===== config.mk =====
export PLATFORM = ihp-sg13g2
export DESIGN_NAME = seven_seg_scan_driver
export DESIGN_NICKNAME = d
export VERILOG_FILES = /design/src/rtl/seven_seg_pkg.sv /design/src/rtl/bcd_to_seg.sv /design/src/rtl/seven_seg_scan_driver.sv
export SDC_FILE = /design/constraint.sdc
export NUM_CORES = 1
export LEC_CHECK = 0
export ABC_AREA = 1
export CAP_MARGIN = 20
export CORE_MARGIN = 25
export CORE_UTILIZATION = 45
export CTS_CLUSTER_DIAMETER = 60
export DETAILED_ROUTE_END_ITERATION = 8
export DONT_BUFFER_PORTS = 1
export GPL_TIMING_DRIVEN = 0
export PLACE_DENSITY = 0.74
export SLEW_MARGIN = 20
export SYNTH_ARGS = -nofsm -noshare
export SYNTH_HDL_FRONTEND = slang
export SYNTH_SLANG_ARGS = --single-unit

===== constraint.sdc =====
create_clock -name clk -period 1.9 [get_ports clk]
set_input_delay 0 -clock clk [delete_from_list [all_inputs] [get_ports clk]]
set_output_delay 0 -clock clk [all_outputs]
set_load 0.02 [all_outputs]

===== src/rtl/seven_seg_pkg.sv =====
// Shared types and constants for the two-digit seven-segment scan driver:
// scan FSM state encoding, active-low segment constants and the BCD decode.
package seven_seg_pkg;

    typedef enum logic [1:0] {
        GAP_TO_ONES = 2'd0,
        SHOW_ONES   = 2'd1,
        GAP_TO_TENS = 2'd2,
        SHOW_TENS   = 2'd3
    } scan_state_t;

    localparam logic [6:0] SEG_BLANK = 7'h7F;
    localparam logic [6:0] SEG_DASH  = 7'h3F;

    localparam logic [1:0] AN_OFF  = 2'b11;
    localparam logic [1:0] AN_ONES = 2'b10;
    localparam logic [1:0] AN_TENS = 2'b01;

    // Active-low decode, seg[0]=a .. seg[6]=g; codes 10..15 are not BCD and show a dash.
    function automatic logic [6:0] seg_decode(input logic [3:0] digit);
        logic [6:0] pattern;
        case (digit)
            4'd0:    pattern = 7'b1000000;
            4'd1:    pattern = 7'b1111001;
            4'd2:    pattern = 7'b0100100;
            4'd3:    pattern = 7'b0110000;
            4'd4:    pattern = 7'b0011001;
            4'd5:    pattern = 7'b0010010;
            4'd6:    pattern = 7'b0000010;
            4'd7:    pattern = 7'b1111000;
            4'd8:    pattern = 7'b0000000;
            4'd9:    pattern = 7'b0010000;
            default: pattern = SEG_DASH;
        endcase
        return pattern;
    endfunction

endpackage


===== src/rtl/bcd_to_seg.sv =====
// Combinational 4-bit BCD to active-low seven-segment decoder.
module bcd_to_seg
    import seven_seg_pkg::*;
(
    input  logic [3:0] digit,
    output logic [6:0] seg
);

    // Table lookup through the shared decode function.
    always_comb begin
        seg = seg_decode(digit);
    end

endmodule


===== src/rtl/seven_seg_scan_driver.sv =====
// Two-digit common-anode scan driver: latches the BCD digits on load, then
// alternates ones/tens slots of REFRESH_DIV cycles, separated by GAP_CYCLES
// of all-dark to suppress ghosting. seg and an are registered pin drivers.
module seven_seg_scan_driver
    import seven_seg_pkg::*;
#(
    parameter int REFRESH_DIV = 100000,
    parameter int GAP_CYCLES  = 16
) (
    input  logic       clk,
    input  logic       rst,
    input  logic       load,
    input  logic [3:0] digit_ones,
    input  logic [3:0] digit_tens,
    input  logic       blank_lz,
    output logic [6:0] seg,
    output logic [1:0] an
);

    localparam int CNT_MAX = (REFRESH_DIV > GAP_CYCLES) ? REFRESH_DIV : GAP_CYCLES;
    localparam int CNT_W   = $clog2(CNT_MAX);

    localparam logic [CNT_W-1:0] GAP_LAST  = CNT_W'(GAP_CYCLES - 1);
    localparam logic [CNT_W-1:0] SHOW_LAST = CNT_W'(REFRESH_DIV - 1);

    logic [3:0]       ones_q;
    logic [3:0]       tens_q;
    scan_state_t      state_r;
    scan_state_t      state_nxt_s;
    logic [CNT_W-1:0] cnt_r;
    logic [CNT_W-1:0] cnt_nxt_s;
    logic [3:0]       dec_in_s;
    logic [6:0]       dec_seg_s;
    logic [6:0]       seg_nxt_s;
    logic [1:0]       an_nxt_s;
    logic [6:0]       seg_r;
    logic [1:0]       an_r;

    // Digit latches: both digits captured together so the pair stays coherent.
    always_ff @(posedge clk) begin
        if (rst) begin
            ones_q <= 4'd0;
            tens_q <= 4'd0;
        end else if (load) begin
            ones_q <= digit_ones;
            tens_q <= digit_tens;
        end else begin
            ones_q <= ones_q;
            tens_q <= tens_q;
        end
    end

    // Scan state and slot counter registers.
    always_ff @(posedge clk) begin
        if (rst) begin
            state_r <= GAP_TO_ONES;
            cnt_r   <= '0;
        end else begin
            state_r <= state_nxt_s;
            cnt_r   <= cnt_nxt_s;
        end
    end

    // Next-state: each slot ends on its last count; counter restarts on every change.
    always_comb begin
        state_nxt_s = state_r;
        cnt_nxt_s   = cnt_r + CNT_W'(1);
        case (state_r)
            GAP_TO_ONES: begin
                if (cnt_r == GAP_LAST) begin
                    state_nxt_s = SHOW_ONES;
                end else begin
                    state_nxt_s = GAP_TO_ONES;
                end
            end
            SHOW_ONES: begin
                if (cnt_r == SHOW_LAST) begin
                    state_nxt_s = GAP_TO_TENS;
                end else begin
                    state_nxt_s = SHOW_ONES;
                end
            end
            GAP_TO_TENS: begin
                if (cnt_r == GAP_LAST) begin
                    state_nxt_s = SHOW_TENS;
                end else begin
                    state_nxt_s = GAP_TO_TENS;
                end
            end
            SHOW_TENS: begin
                if (cnt_r == SHOW_LAST) begin
                    state_nxt_s = GAP_TO_ONES;
                end else begin
                    state_nxt_s = SHOW_TENS;
                end
            end
            default: begin
                state_nxt_s = GAP_TO_ONES;
            end
        endcase
        if (state_nxt_s != state_r) begin
            cnt_nxt_s = '0;
        end else begin
            cnt_nxt_s = cnt_r + CNT_W'(1);
        end
    end

    // Single shared decoder: feed it whichever digit the current slot shows.
    always_comb begin
        dec_in_s = ones_q;
        if (state_r == SHOW_TENS) begin
            dec_in_s = tens_q;
        end else begin
            dec_in_s = ones_q;
        end
    end

    bcd_to_seg u_bcd_to_seg (
        .digit (dec_in_s),
        .seg   (dec_seg_s)
    );

    // Pin values for the next cycle; blank_lz is used live, not latched.
    always_comb begin
        seg_nxt_s = SEG_BLANK;
        an_nxt_s  = AN_OFF;
        case (state_r)
            GAP_TO_ONES, GAP_TO_TENS: begin
                seg_nxt_s = SEG_BLANK;
                an_nxt_s  = AN_OFF;
            end
            SHOW_ONES: begin
                seg_nxt_s = dec_seg_s;
                an_nxt_s  = AN_ONES;
            end
            SHOW_TENS: begin
                an_nxt_s = AN_TENS;
                if (blank_lz && (tens_q == 4'd0)) begin
                    seg_nxt_s = SEG_BLANK;
                end else begin
                    seg_nxt_s = dec_seg_s;
                end
            end
            default: begin
                seg_nxt_s = SEG_BLANK;
                an_nxt_s  = AN_OFF;
            end
        endcase
    end

    // Output registers so the board pins never see decode glitches.
    always_ff @(posedge clk) begin
        if (rst) begin
            seg_r <= SEG_BLANK;
            an_r  <= AN_OFF;
        end else begin
            seg_r <= seg_nxt_s;
            an_r  <= an_nxt_s;
        end
    end

    assign seg = seg_r;
    assign an  = an_r;

endmodule


==> run_summary.xml, run 1 <==
<?xml version="1.0" encoding="UTF-8"?>
<metrics>
  <group name="critical_path">
    <metric name="largest_incremental_delay_on_the_critical_path" unit="ps">210</metric>
    <metric name="r2r_cells" unit="">9</metric>
    <metric name="timing.critical_path.buf_inv" unit="">0</metric>
    <metric name="worst-endpoint-required" unit="ps">2000</metric>
    <metric name="critical_path.startpoint_type" unit="">flop</metric>
    <metric name="critPathArrivalTime" unit="ps">1640</metric>
    <metric name="r2r_end" unit="">cnt_r[16]</metric>
    <metric name="reg_to_reg_setup_timing_slack" unit="ps">370</metric>
    <metric name="most_numerous_cell_on_the_critical_path" unit="">nor3_2</metric>
    <metric name="slowest_stage" unit="">dfrbpq_1</metric>
    <metric name="timing.rr.start" unit="">cnt_r[0]</metric>
    <metric name="timing.critical_path.fanout_max" unit="">5</metric>
    <metric name="critical_path_cell_count" unit="">9</metric>
    <metric name="cpLargestDelayFamily" unit="">simple AND/OR/NAND/NOR gates</metric>
    <metric name="critical_path_origin" unit="">cnt_r[0]</metric>
    <metric name="cp_cell_sequence" unit="">nand2_2 -&gt; nor3_2 -&gt; nand4_1 -&gt; nor3_2 -&gt; nand4_1 -&gt; nor3_2 -&gt; nand2_2 -&gt; nand2b_2 -&gt; nor2b_2</metric>
    <metric name="crit_type" unit="">reg2reg</metric>
    <metric name="end_kind" unit="">flop</metric>
    <metric name="critical_path.endpoint" unit="">cnt_r[16]</metric>
  </group>
  <group name="grt">
    <metric name="grt_antenna_before_repair" unit="">0</metric>
    <metric name="wire_length_of_the_first_global_routing_pass" unit="mm">7.272</metric>
    <metric name="maximum_number_of_pins_on_one_net_before_global_route_repair" unit="">9</metric>
    <metric name="overflow" unit="">0</metric>
    <metric name="grtUsageTotal" unit="">0.03747</metric>
    <metric name="grt_pass1_vias" unit="">1300</metric>
  </group>
  <group name="timing">
    <metric name="setup_viol_count_final" unit="">0</metric>
    <metric name="finalMaxSlewViolations" unit="">0</metric>
    <metric name="setup_slack" unit="ps">365.9</metric>
    <metric name="hold_slack" unit="ps">28.32</metric>
    <metric name="period_share" unit="">0.8074</metric>
    <metric name="summed_negative_setup_slack_over_all_endpoints" unit="ps">0</metric>
    <metric name="min_period" unit="ps">1534</metric>
    <metric name="fin_skew" unit="ps">4.510</metric>
    <metric name="max_slew.worst_pin.slew" unit="ps">212.4</metric>
    <metric name="total_count_of_hold_check_failures_in_the_final_report" unit="">0</metric>
    <metric name="rsz_0062_raised_after_global_routing" unit="">false</metric>
    <metric name="maxSlewHeadroom" unit="">0.9153</metric>
    <metric name="pins_over_their_fanout_limit" unit="">0</metric>
    <metric name="fmaxAchievable" unit="MHz">651.9</metric>
  </group>
  <group name="clock_network">
    <metric name="tritoncts" unit="">built</metric>
    <metric name="cts-htree-levels" unit="">3</metric>
    <metric name="number_of_setup_buffers_added_after_cts" unit="">0</metric>
    <metric name="worstSkewPairLatency" unit="ps">220</metric>
    <metric name="clkSinkCount" unit="">36</metric>
    <metric name="cts_buffer_depth" unit="">2</metric>
    <metric name="clock_pin_slew_on_the_worst_setup_and_hold_paths" unit="ps">40</metric>
    <metric name="cts-root-buf" unit="">buf_4</metric>
    <metric name="numCtsBuffers" unit="">9</metric>
  </group>
  <group name="floorplan">
    <metric name="coreArea" unit="sq mm">0.006439</metric>
    <metric name="floorplan.initialDensity" unit="">0.4658</metric>
    <metric name="floorplan.die_area" unit="sq mm">0.01733</metric>
    <metric name="die_x" unit="um">131.6</metric>
    <metric name="top_level_ports" unit="">21</metric>
    <metric name="floorplan.die.height" unit="um">131.6</metric>
    <metric name="num_tap_cells" unit="">0</metric>
    <metric name="floorplan.rows" unit="">21</metric>
  </group>
  <group name="routing">
    <metric name="route.vias.total" unit="">1271</metric>
    <metric name="routed-wl-metal4" unit="um">51</metric>
    <metric name="drt-total-wl" unit="mm">4.349</metric>
    <metric name="wl_metal3" unit="mm">1.890</metric>
    <metric name="drt-vias-per-instance" unit="">5.084</metric>
    <metric name="drt_drc_violations_left" unit="">0</metric>
    <metric name="drtIter0Drc" unit="">45</metric>
    <metric name="ant_nets" unit="">0</metric>
    <metric name="wire_per_inst" unit="um">17.40</metric>
    <metric name="wl_metal2" unit="mm">2.407</metric>
    <metric name="drt_first_pass_iters" unit="">4</metric>
  </group>
  <group name="worst_hold_path">
    <metric name="hold_path.startpoint" unit="">blank_lz</metric>
    <metric name="hold_class" unit="">in2reg</metric>
  </group>
  <group name="yosys">
    <metric name="synth.yosys.warnings" unit="">1</metric>
    <metric name="sequential_fraction_of_the_synthesis_area" unit="">0.5880</metric>
    <metric name="synthDominantAreaCellType" unit="">dfrbpq_1</metric>
    <metric name="netlist_area" unit="sq mm">0.002999</metric>
    <metric name="synth.distinct_cells" unit="">20</metric>
    <metric name="area_share_of_the_leading_cell_type_in_the_synthesized_netlist" unit="">0.5880</metric>
    <metric name="synth.top_cells.by_area" unit="">dfrbpq_1, nor2_1, inv_1</metric>
    <metric name="syn_area_per_cell" unit="sq um">15.87</metric>
    <metric name="post_synth_inst_count" unit="">189</metric>
    <metric name="synthesis_stage_register_bit_count" unit="">36</metric>
  </group>
  <group name="finish">
    <metric name="synthToLayoutAreaGrowth" unit="%">19.72</metric>
    <metric name="number_of_inserted_diodes" unit="">0</metric>
    <metric name="final_layout_size_suffix_gt1_frac" unit="">0.06400</metric>
    <metric name="final_nets" unit="">260</metric>
    <metric name="filler_cell_count" unit="">352</metric>
  </group>
  <group name="power_and_ir_drop">
    <metric name="ir_worst_vdd" unit="mV">3.247</metric>
    <metric name="lkg_pwr" unit="nW">193.6</metric>
    <metric name="power_per_standard_cell_area" unit="mW/mm^2">397.7</metric>
  </group>
  <group name="placement">
    <metric name="dp_hpwl" unit="mm">3.323</metric>
    <metric name="port_buffers" unit="">0</metric>
    <metric name="gpl.final_weighted_congestion" unit="">0.4828</metric>
    <metric name="placement.setup.worst_slack" unit="ps">372.3</metric>
  </group>
  <group name="status">
    <metric name="run_status" unit="">complete, no violations</metric>
  </group>
  <group name="run">
    <metric name="max_cap_violations" unit="">0</metric>
  </group>
</metrics>
-- tightest hold or removal path, delay by kind of cell --
family	cells	cell delay (ps)
AO/OA/AOI/OAI	2	150
AND/OR/NAND/NOR	1	40
buffers and inverters	1	20
-- power by group --
part           internal (mW)  total [mW]  switching (mW)
registers               1.01        1.02         0.00534
clock network          0.179       0.348           0.168
logic                 0.0239      0.0623          0.0384
-- how the worst min path moves through the flow --
stage | depth (start not counted) | endpoint
after global placement | 1 | state_r[0]
final | 4 | seg[2]
after global routing | 4 | seg[2]
after CTS | 4 | seg[2]
after floorplan | 1 | state_r[0]
after detailed placement | 1 | state_r[0]
-- cells in the mapped netlist, drive strengths merged --
library cell	instances
dfrbpq	36
inv	32
nor2	27
nor3	21
nand2	19
o21ai	17
a21oi	15
nand3	4
nand4	4
nor2b	4
nand2b	3
buf	2
nor4	2
and2	1
and3	1
tiehi	1
-- sequential cells by signal (all words and copies together) (netlist names) --
| register | cells |
|---|---|
| cnt_r | 17 |
| seg | 7 |
| ones_q | 4 |
| tens_q | 4 |
| an | 2 |
| state_r | 2 |
-- repair_timing --
item / in CTS / in global routing
hold buffers: 10 / 0
hold endpoints to repair: 12 / 0
gates resized for setup: 0 / 0
-- cells in the final DEF (no fill, tap or decap), types with 2 or more instances in the layout --
cell type,count
a21oi_1,15
buf_1,5
buf_4,9
dfrbpq_1,36
dlygate4sd3_1,10
inv_1,36
nand2_1,17
nand2_2,2
nand2b_1,2
nand3_1,4
nand4_1,4
nor2_1,27
nor2b_1,3
nor3_1,18
nor3_2,3
nor4_1,2
o21ai_1,17
tiehi,36
-- layer usage --
layer,track usage,part of all wire,up-vias
Metal2,0.09679,0.55,532
Metal1,-,-,730
Metal5,0,0,-
Metal3,0.05758,0.43,9
Metal4,0,0.012,0
-- per-stage QoR --
stage            util  instances  power (mW)  area, sq um
2_1_floorplan       -        224       1.065         3253
3_5_place_dp   0.5086        227       1.076         3275
3_3_place_gp   0.5052        224       1.072         3253
5_1_grt        0.5576        250       1.480         3591
4_1_cts        0.5576        250       1.438         3591
6_report       0.5576        250       1.428         3591
-- cells by family after synthesis --
| logic type | count (synthesis) | synth area share |
|---|---|---|
| AO/OA/AOI/OAI | 32 | 0.09679 |
| buffers and inverters | 34 | 0.06292 |
| flip-flops | 36 | 0.5880 |
| other | 1 | 0.002420 |
| AND/OR/NAND/NOR | 86 | 0.2498 |
-- layout make-up --
cell class	count	area, sq um	area share
sequential	36	1764	0.4912
multi-input combinational	118	1040	0.2895
tie	36	261.3	0.07276
timing repair buffer	13	185.1	0.05154
inverter	32	174.2	0.04851
clock buffer	9	130.6	0.03638
clock inverter	4	21.77	0.006064
buffer	2	14.52	0.004042
Power figures use the tool's default switching activity.
==> run 2: changes to the inputs <==
- ABC_AREA: 1 -> 0
- PLACE_DENSITY: 0.74 -> 0.76
- clock period: 1.9 -> 1.2 ns (I/O delays scaled with it)
==> run_summary.xml, run 2 <==
<?xml version="1.0" encoding="UTF-8"?>
<metrics>
  <group name="floorplan">
    <metric name="floorplan.initialDensity" unit="">0.4737</metric>
    <metric name="coreArea" unit="sq mm">0.007185</metric>
    <metric name="floorplan.rows" unit="">22</metric>
    <metric name="floorplan.die_area" unit="sq mm">0.01876</metric>
    <metric name="num_tap_cells" unit="">0</metric>
    <metric name="die_x" unit="um">137.0</metric>
    <metric name="top_level_ports" unit="">21</metric>
    <metric name="floorplan.die.height" unit="um">137.0</metric>
  </group>
  <group name="finish">
    <metric name="layout.cells.most_common" unit="">tiehi</metric>
    <metric name="number_of_inserted_diodes" unit="">0</metric>
    <metric name="multi_input_comb_area" unit="sq mm">0.001539</metric>
    <metric name="seq_area" unit="sq mm">0.001778</metric>
    <metric name="filler_cell_count" unit="">372</metric>
    <metric name="layout_common_cells" unit="">tiehi, dfrbpq_1, buf_1</metric>
    <metric name="largest_register" unit="">cnt_r</metric>
    <metric name="largest_register_ff_count" unit="">17</metric>
    <metric name="synthToLayoutAreaGrowth" unit="%">29.21</metric>
    <metric name="final_layout_size_suffix_gt1_frac" unit="">0.1642</metric>
    <metric name="utilization" unit="">0.6121</metric>
    <metric name="final_nets" unit="">284</metric>
  </group>
  <group name="timing">
    <metric name="max_slew.worst_pin.slew" unit="ps">367.9</metric>
    <metric name="pins_over_their_fanout_limit" unit="">0</metric>
    <metric name="total_count_of_hold_check_failures_in_the_final_report" unit="">0</metric>
    <metric name="maxSlewHeadroom" unit="">0.8533</metric>
    <metric name="fin_skew" unit="ps">5.982</metric>
    <metric name="finalMaxSlewViolations" unit="">0</metric>
    <metric name="min_period" unit="ps">1170</metric>
    <metric name="rsz_0062_raised_after_global_routing" unit="">true</metric>
    <metric name="period_share" unit="">0.9752</metric>
    <metric name="setup_viol_count_final" unit="">0</metric>
    <metric name="fmaxAchievable" unit="MHz">854.6</metric>
  </group>
  <group name="power_and_ir_drop">
    <metric name="p_seq_frac" unit="">0.693</metric>
    <metric name="switchingPower" unit="mW">0.3671</metric>
    <metric name="lkg_pwr" unit="nW">201.1</metric>
    <metric name="finalPower" unit="mW">2.334</metric>
    <metric name="relative_contribution_of_the_clock_network_to_total_power" unit="">0.245</metric>
    <metric name="power_switching_share" unit="">0.1573</metric>
    <metric name="power_frac_comb" unit="">0.062</metric>
    <metric name="power_per_standard_cell_area" unit="mW/mm^2">530.7</metric>
    <metric name="internal-power" unit="mW">1.967</metric>
    <metric name="ir_worst_vdd" unit="mV">3.360</metric>
  </group>
  <group name="yosys">
    <metric name="netlist_area" unit="sq mm">0.003404</metric>
    <metric name="post_synth_inst_count" unit="">189</metric>
    <metric name="synthMostInstantiatedCell" unit="">dfrbpq_1</metric>
    <metric name="primary_flip_flop_cell_chosen_by_synthesis_mapping" unit="">dfrbpq_1</metric>
    <metric name="synthDominantAreaCellType" unit="">dfrbpq_1</metric>
    <metric name="area_share_of_the_leading_cell_type_in_the_synthesized_netlist" unit="">0.5181</metric>
    <metric name="synth.yosys.warnings" unit="">1</metric>
    <metric name="synthesis_stage_register_bit_count" unit="">36</metric>
    <metric name="sequential_fraction_of_the_synthesis_area" unit="">0.5181</metric>
    <metric name="synthTopCellsByCount" unit="">dfrbpq_1, nand2_1, a21oi_1, xnor2_1</metric>
    <metric name="synth.distinct_cells" unit="">30</metric>
    <metric name="synth.top_cells.by_area" unit="">dfrbpq_1, xnor2_1, a21oi_1</metric>
    <metric name="syn_area_per_cell" unit="sq um">18.01</metric>
  </group>
  <group name="run">
    <metric name="max_cap_violations" unit="">0</metric>
  </group>
  <group name="routing">
    <metric name="drtIter0Drc" unit="">132</metric>
    <metric name="wire_per_inst" unit="um">22.40</metric>
    <metric name="drt_drc_violations_left" unit="">0</metric>
    <metric name="drt-vias-per-instance" unit="">5.668</metric>
    <metric name="wl_metal3" unit="mm">2.333</metric>
    <metric name="routed-wl-metal4" unit="um">250</metric>
    <metric name="drt_first_pass_iters" unit="">4</metric>
    <metric name="drt-total-wl" unit="mm">6.138</metric>
    <metric name="route.vias.total" unit="">1553</metric>
    <metric name="ant_nets" unit="">0</metric>
    <metric name="wl_metal2" unit="mm">3.554</metric>
    <metric name="top_layer_used" unit="">Metal4</metric>
  </group>
  <group name="critical_path">
    <metric name="cpLargestDelayFamily" unit="">buffers and inverters</metric>
    <metric name="cp_cell_sequence" unit="">and4_1 -&gt; buf_8 -&gt; nand4_1 -&gt; o21ai_1 -&gt; buf_4 -&gt; buf_16 -&gt; buf_16 -&gt; nor2_2</metric>
    <metric name="end_kind" unit="">flop</metric>
    <metric name="crit_type" unit="">reg2reg</metric>
    <metric name="timing.critical_path.buf_inv" unit="">4</metric>
    <metric name="worst-endpoint-required" unit="ps">1310</metric>
    <metric name="critPathArrivalTime" unit="ps">1280</metric>
    <metric name="critical_path_cell_count" unit="">8</metric>
    <metric name="largest_incremental_delay_on_the_critical_path" unit="ps">200</metric>
    <metric name="critical_path.startpoint_type" unit="">flop</metric>
    <metric name="timing.critical_path.fanout_max" unit="">8</metric>
    <metric name="slowest_stage" unit="">dfrbpq_2</metric>
    <metric name="most_numerous_cell_on_the_critical_path" unit="">buf_16</metric>
    <metric name="r2r_cells" unit="">8</metric>
  </group>
  <group name="placement">
    <metric name="dp_hpwl" unit="mm">3.954</metric>
    <metric name="gpl.final_weighted_congestion" unit="">0.4652</metric>
    <metric name="port_buffers" unit="">0</metric>
  </group>
  <group name="grt">
    <metric name="grtUsageTotal" unit="">0.04373</metric>
    <metric name="grt_antenna_before_repair" unit="">0</metric>
    <metric name="overflow" unit="">0</metric>
    <metric name="wire_length_of_the_first_global_routing_pass" unit="mm">9.417</metric>
    <metric name="grt_pass1_vias" unit="">1550</metric>
    <metric name="maximum_number_of_pins_on_one_net_before_global_route_repair" unit="">9</metric>
  </group>
  <group name="clock_network">
    <metric name="cts-root-buf" unit="">buf_4</metric>
    <metric name="numCtsBuffers" unit="">9</metric>
    <metric name="cts_buffer_depth" unit="">2</metric>
    <metric name="clkSinkCount" unit="">36</metric>
    <metric name="clock_pin_slew_on_the_worst_setup_and_hold_paths" unit="ps">40</metric>
    <metric name="tritoncts" unit="">built</metric>
    <metric name="worstSkewPairLatency" unit="ps">220</metric>
    <metric name="cts-htree-levels" unit="">3</metric>
  </group>
  <group name="worst_hold_path">
    <metric name="hold_path_depth" unit="">4</metric>
    <metric name="hold_class" unit="">in2reg</metric>
  </group>
  <group name="status">
    <metric name="run_status" unit="">complete, no violations</metric>
  </group>
</metrics>
-- run 2: stage by stage --
step	setup TNS [ps]	cells	worst slack (ps)	instance area (sq um)	hold WS (ps)
global placement	-593.9	224	-61.30	3658	108.5
finish	0	274	29.79	4398	74.89
CTS	-5.976	267	-5.976	4275	54.90
global route	-134.4	274	-17.41	4398	96.09
floorplan	0	224	40.04	3658	105.8
detailed placement	-3622	232	-363.5	3716	115.8
-- run 2: power groups by stage --
stage	clock (mW)	sequential [mW]	combinational, mW
finish	0.572	1.62	0.144
global route	0.641	1.62	0.158
CTS	0.580	1.62	0.129
detailed placement	0	1.64	0.0874
global placement	0	1.63	0.0832
floorplan	0	1.63	0.0742
-- run 2: path summary, 6_finish.rpt --
| check | slack, ps | end | startpoint |
|---|---|---|---|
| max | 30 | cnt_r[10] | cnt_r[1] |
| min reg2reg | 320 | an[1] | state_r[0] |
| max reg2reg | 30 | cnt_r[10] | cnt_r[1] |
| min | 70 | seg[5] | blank_lz |
-- run 2: area by class of cell --
cell class                      instances  area share
Timing Repair Buffer                   38      0.1217
Sequential cell                        36      0.4043
Inverter                                2    0.002475
Multi-Input combinational cell        141      0.3498
Clock buffer                            9     0.02970
Tie cell                               36     0.05941
Clock inverter                          4    0.004950
Buffer                                  8     0.02764
-- run 2: what timing repair did --
item / in CTS / in global routing
endpoints found under the setup margin: 24 / 20
resized for setup: 19 / 11
pin swaps: 4 / 12
hold buffers: 17 / 0
hold endpoints to repair: 11 / 0
setup buffers: 5 / 8
-- run 2: cells by family after synthesis --
group,count (synthesis),share of synthesized area
and+or+nand+nor,92,0.2564
other,1,0.002132
xor gates and xnor gates,18,0.07676
DFF,36,0.5181
buffers and inverters,11,0.04584
muxes,4,0.02132
AOI/OAI and AO/OA,27,0.07942
-- run 2: layer usage --
layer | track usage | vias to the layer above
Metal1 | - | 830
Metal2 | 0.1206 | 677
Metal3 | 0.06104 | 46
Metal4 | 0 | 0
Metal5 | 0 | -
-- run 2: worst min-delay path: cells and delay by family --
kind,cells,cell delay (ps)
AOI/OAI and AO/OA,2,170
and+or+nand+nor,2,90
==> run 3: changes to the inputs <==
- RECOVER_POWER: default -> 100
- SETUP_SLACK_MARGIN: default -> 0.1
==> run_summary.xml, run 3 (synthesized netlist as in run 2, its figures left out) <==
<?xml version="1.0" encoding="UTF-8"?>
<metrics>
  <group name="timing">
    <metric name="setup_viol_count_final" unit="">0</metric>
    <metric name="total_count_of_hold_check_failures_in_the_final_report" unit="">0</metric>
    <metric name="max_slew.worst_pin.slew" unit="ps">234.0</metric>
    <metric name="pins_over_their_fanout_limit" unit="">0</metric>
    <metric name="min_period" unit="ps">1170</metric>
    <metric name="rsz_0062_raised_after_global_routing" unit="">true</metric>
    <metric name="finalMaxSlewViolations" unit="">0</metric>
    <metric name="maxSlewHeadroom" unit="">0.9067</metric>
    <metric name="fin_skew" unit="ps">6.839</metric>
    <metric name="hold_slack" unit="ps">76.17</metric>
    <metric name="period_share" unit="">0.9746</metric>
    <metric name="fmaxAchievable" unit="MHz">855.1</metric>
  </group>
  <group name="clock_network">
    <metric name="cts-root-buf" unit="">buf_4</metric>
    <metric name="cts-htree-levels" unit="">3</metric>
    <metric name="tritoncts" unit="">built</metric>
    <metric name="clock_pin_slew_on_the_worst_setup_and_hold_paths" unit="ps">40</metric>
    <metric name="worstSkewPairLatency" unit="ps">220</metric>
    <metric name="numCtsBuffers" unit="">9</metric>
    <metric name="clkSinkCount" unit="">36</metric>
    <metric name="cts_buffer_depth" unit="">2</metric>
  </group>
  <group name="finish">
    <metric name="final_layout_size_suffix_gt1_frac" unit="">0.1525</metric>
    <metric name="largest_register_ff_count" unit="">17</metric>
    <metric name="utilization" unit="">0.6328</metric>
    <metric name="synthToLayoutAreaGrowth" unit="%">33.58</metric>
    <metric name="final_nets" unit="">305</metric>
    <metric name="number_of_inserted_diodes" unit="">0</metric>
    <metric name="layout_common_cells" unit="">buf_1, tiehi, dfrbpq_1</metric>
    <metric name="largest_register" unit="">cnt_r</metric>
  </group>
  <group name="floorplan">
    <metric name="floorplan.die.height" unit="um">137.0</metric>
    <metric name="top_level_ports" unit="">21</metric>
    <metric name="coreArea" unit="sq mm">0.007185</metric>
    <metric name="floorplan.rows" unit="">22</metric>
    <metric name="floorplan.die_area" unit="sq mm">0.01876</metric>
    <metric name="floorplan.initialDensity" unit="">0.4737</metric>
    <metric name="die_x" unit="um">137.0</metric>
    <metric name="num_tap_cells" unit="">0</metric>
  </group>
  <group name="power_and_ir_drop">
    <metric name="power_frac_comb" unit="">0.063</metric>
    <metric name="lkg_pwr" unit="nW">195.4</metric>
    <metric name="power_switching_share" unit="">0.1526</metric>
    <metric name="switchingPower" unit="mW">0.3548</metric>
    <metric name="ir_worst_vdd" unit="mV">3.544</metric>
    <metric name="p_seq_frac" unit="">0.696</metric>
    <metric name="relative_contribution_of_the_clock_network_to_total_power" unit="">0.241</metric>
    <metric name="internal-power" unit="mW">1.971</metric>
    <metric name="power_per_standard_cell_area" unit="mW/mm^2">511.5</metric>
  </group>
  <group name="grt">
    <metric name="wire_length_of_the_first_global_routing_pass" unit="mm">9.943</metric>
    <metric name="grt_antenna_before_repair" unit="">0</metric>
    <metric name="grt_pass1_vias" unit="">1609</metric>
    <metric name="overflow" unit="">0</metric>
    <metric name="maximum_number_of_pins_on_one_net_before_global_route_repair" unit="">9</metric>
    <metric name="grtUsageTotal" unit="">0.04627</metric>
  </group>
  <group name="run">
    <metric name="max_cap_violations" unit="">0</metric>
  </group>
  <group name="critical_path">
    <metric name="worst-endpoint-required" unit="ps">1280</metric>
    <metric name="crit_type" unit="">reg2reg</metric>
    <metric name="critical_path.startpoint_type" unit="">flop</metric>
    <metric name="timing.critical_path.fanout_max" unit="">6</metric>
    <metric name="end_kind" unit="">flop</metric>
    <metric name="critPathArrivalTime" unit="ps">1250</metric>
  </group>
  <group name="routing">
    <metric name="wl_metal2" unit="mm">3.622</metric>
    <metric name="routed-wl-metal4" unit="um">331</metric>
    <metric name="drt-vias-per-instance" unit="">5.542</metric>
    <metric name="drt_drc_violations_left" unit="">0</metric>
    <metric name="drtIter0Drc" unit="">134</metric>
    <metric name="wire_per_inst" unit="um">21.28</metric>
    <metric name="route.vias.total" unit="">1635</metric>
    <metric name="drt_first_pass_iters" unit="">4</metric>
    <metric name="ant_nets" unit="">0</metric>
    <metric name="wl_metal3" unit="mm">2.323</metric>
    <metric name="drt-total-wl" unit="mm">6.277</metric>
  </group>
  <group name="worst_hold_path">
    <metric name="hold_class" unit="">in2reg</metric>
  </group>
  <group name="status">
    <metric name="run_status" unit="">complete, no violations</metric>
  </group>
  <group name="placement">
    <metric name="dp_hpwl" unit="mm">4.019</metric>
    <metric name="port_buffers" unit="">0</metric>
    <metric name="gpl.final_weighted_congestion" unit="">0.4594</metric>
  </group>
</metrics>
==> run 3: cell count changes in the layout (fill, tap and decap cells not counted), moves of 2 or more <==
cell	before	now
dfrbpq_2	8	10
nor2_1	11	14
nor4_1	2	4
dfrbpq_1	28	26
nor2_2	10	7
buf_1	18	36
nor4_2	5	3
==> run 3: metrics by stage <==
stage	TNS, ps	setup slack (ps)	power, mW	cells	area [sq um]
after floorplan	0	88.44	1.708	224	3665
after global placement	-33.48	-4.733	1.721	224	3665
after detailed placement	-3489	-330.3	1.726	232	3723
after CTS	0	65.22	2.340	280	4398
after global routing	-83.76	-48.45	2.421	295	4547
final	0	30.48	2.326	295	4547
==> run 3: final cells by class <==
cell class,count,area [sq um]
plain buffers,9,136.1
clock buffers,9,130.6
clock inverters,4,21.77
fillers,348,2638
inverters,2,10.89
multi-input cells,141,1506
flip-flops and latches,36,1782
tie cells,36,261.3
repair buffers,58,698.5
==> run 3: repair_timing <==
| item | 4_1_cts | 5_1_grt |
|---|---|---|
| hold buffers | 17 | 1 |
| pin swaps | 8 | 7 |
| setup buffers | 18 | 15 |
| endpoints found under the setup margin | 25 | 27 |
| endpoints found under the hold margin | 10 | 1 |
| gates resized for setup | 17 | 14 |
| cloned | 0 | 0 |
==> run 3: power by group through the flow <==
| stage | Sequential [mW] | Combinational (mW) | Clock [mW] |
|---|---|---|---|
| global route | 1.62 | 0.162 | 0.641 |
| CTS | 1.62 | 0.140 | 0.583 |
| global placement | 1.64 | 0.0829 | 0 |
| finish | 1.62 | 0.148 | 0.559 |
| floorplan | 1.63 | 0.0742 | 0 |
| detailed placement | 1.64 | 0.0871 | 0 |
==> run 3: metal layers <==
layer   up-vias  share of wire  GRT usage
Metal2      714           0.58     0.1289
Metal4        0          0.053  0.0007082
Metal5        -              0          0
Metal1      869              -          -
Metal3       52           0.37    0.06306
==> run 3: worst max-delay path, stage by stage, from the launching register on <==
cell and delay, ps:
dfrbpq_2 190, buf_8 80, buf_16 70, buf_1 60, nor4_1 160, nand4_1 180, or4_1 200, a21oi_1 90
==> run 3: path summary, 6_finish.rpt <==
check	cells past startpoint	endpoint	from	slack (ps)
setup reg to reg	7	state_r[0]	state_r[0]	30
hold reg to reg	2	ones_q[3]	ones_q[3]	340
setup / recovery	7	state_r[0]	state_r[0]	30
hold / removal	4	seg[5]	blank_lz	80
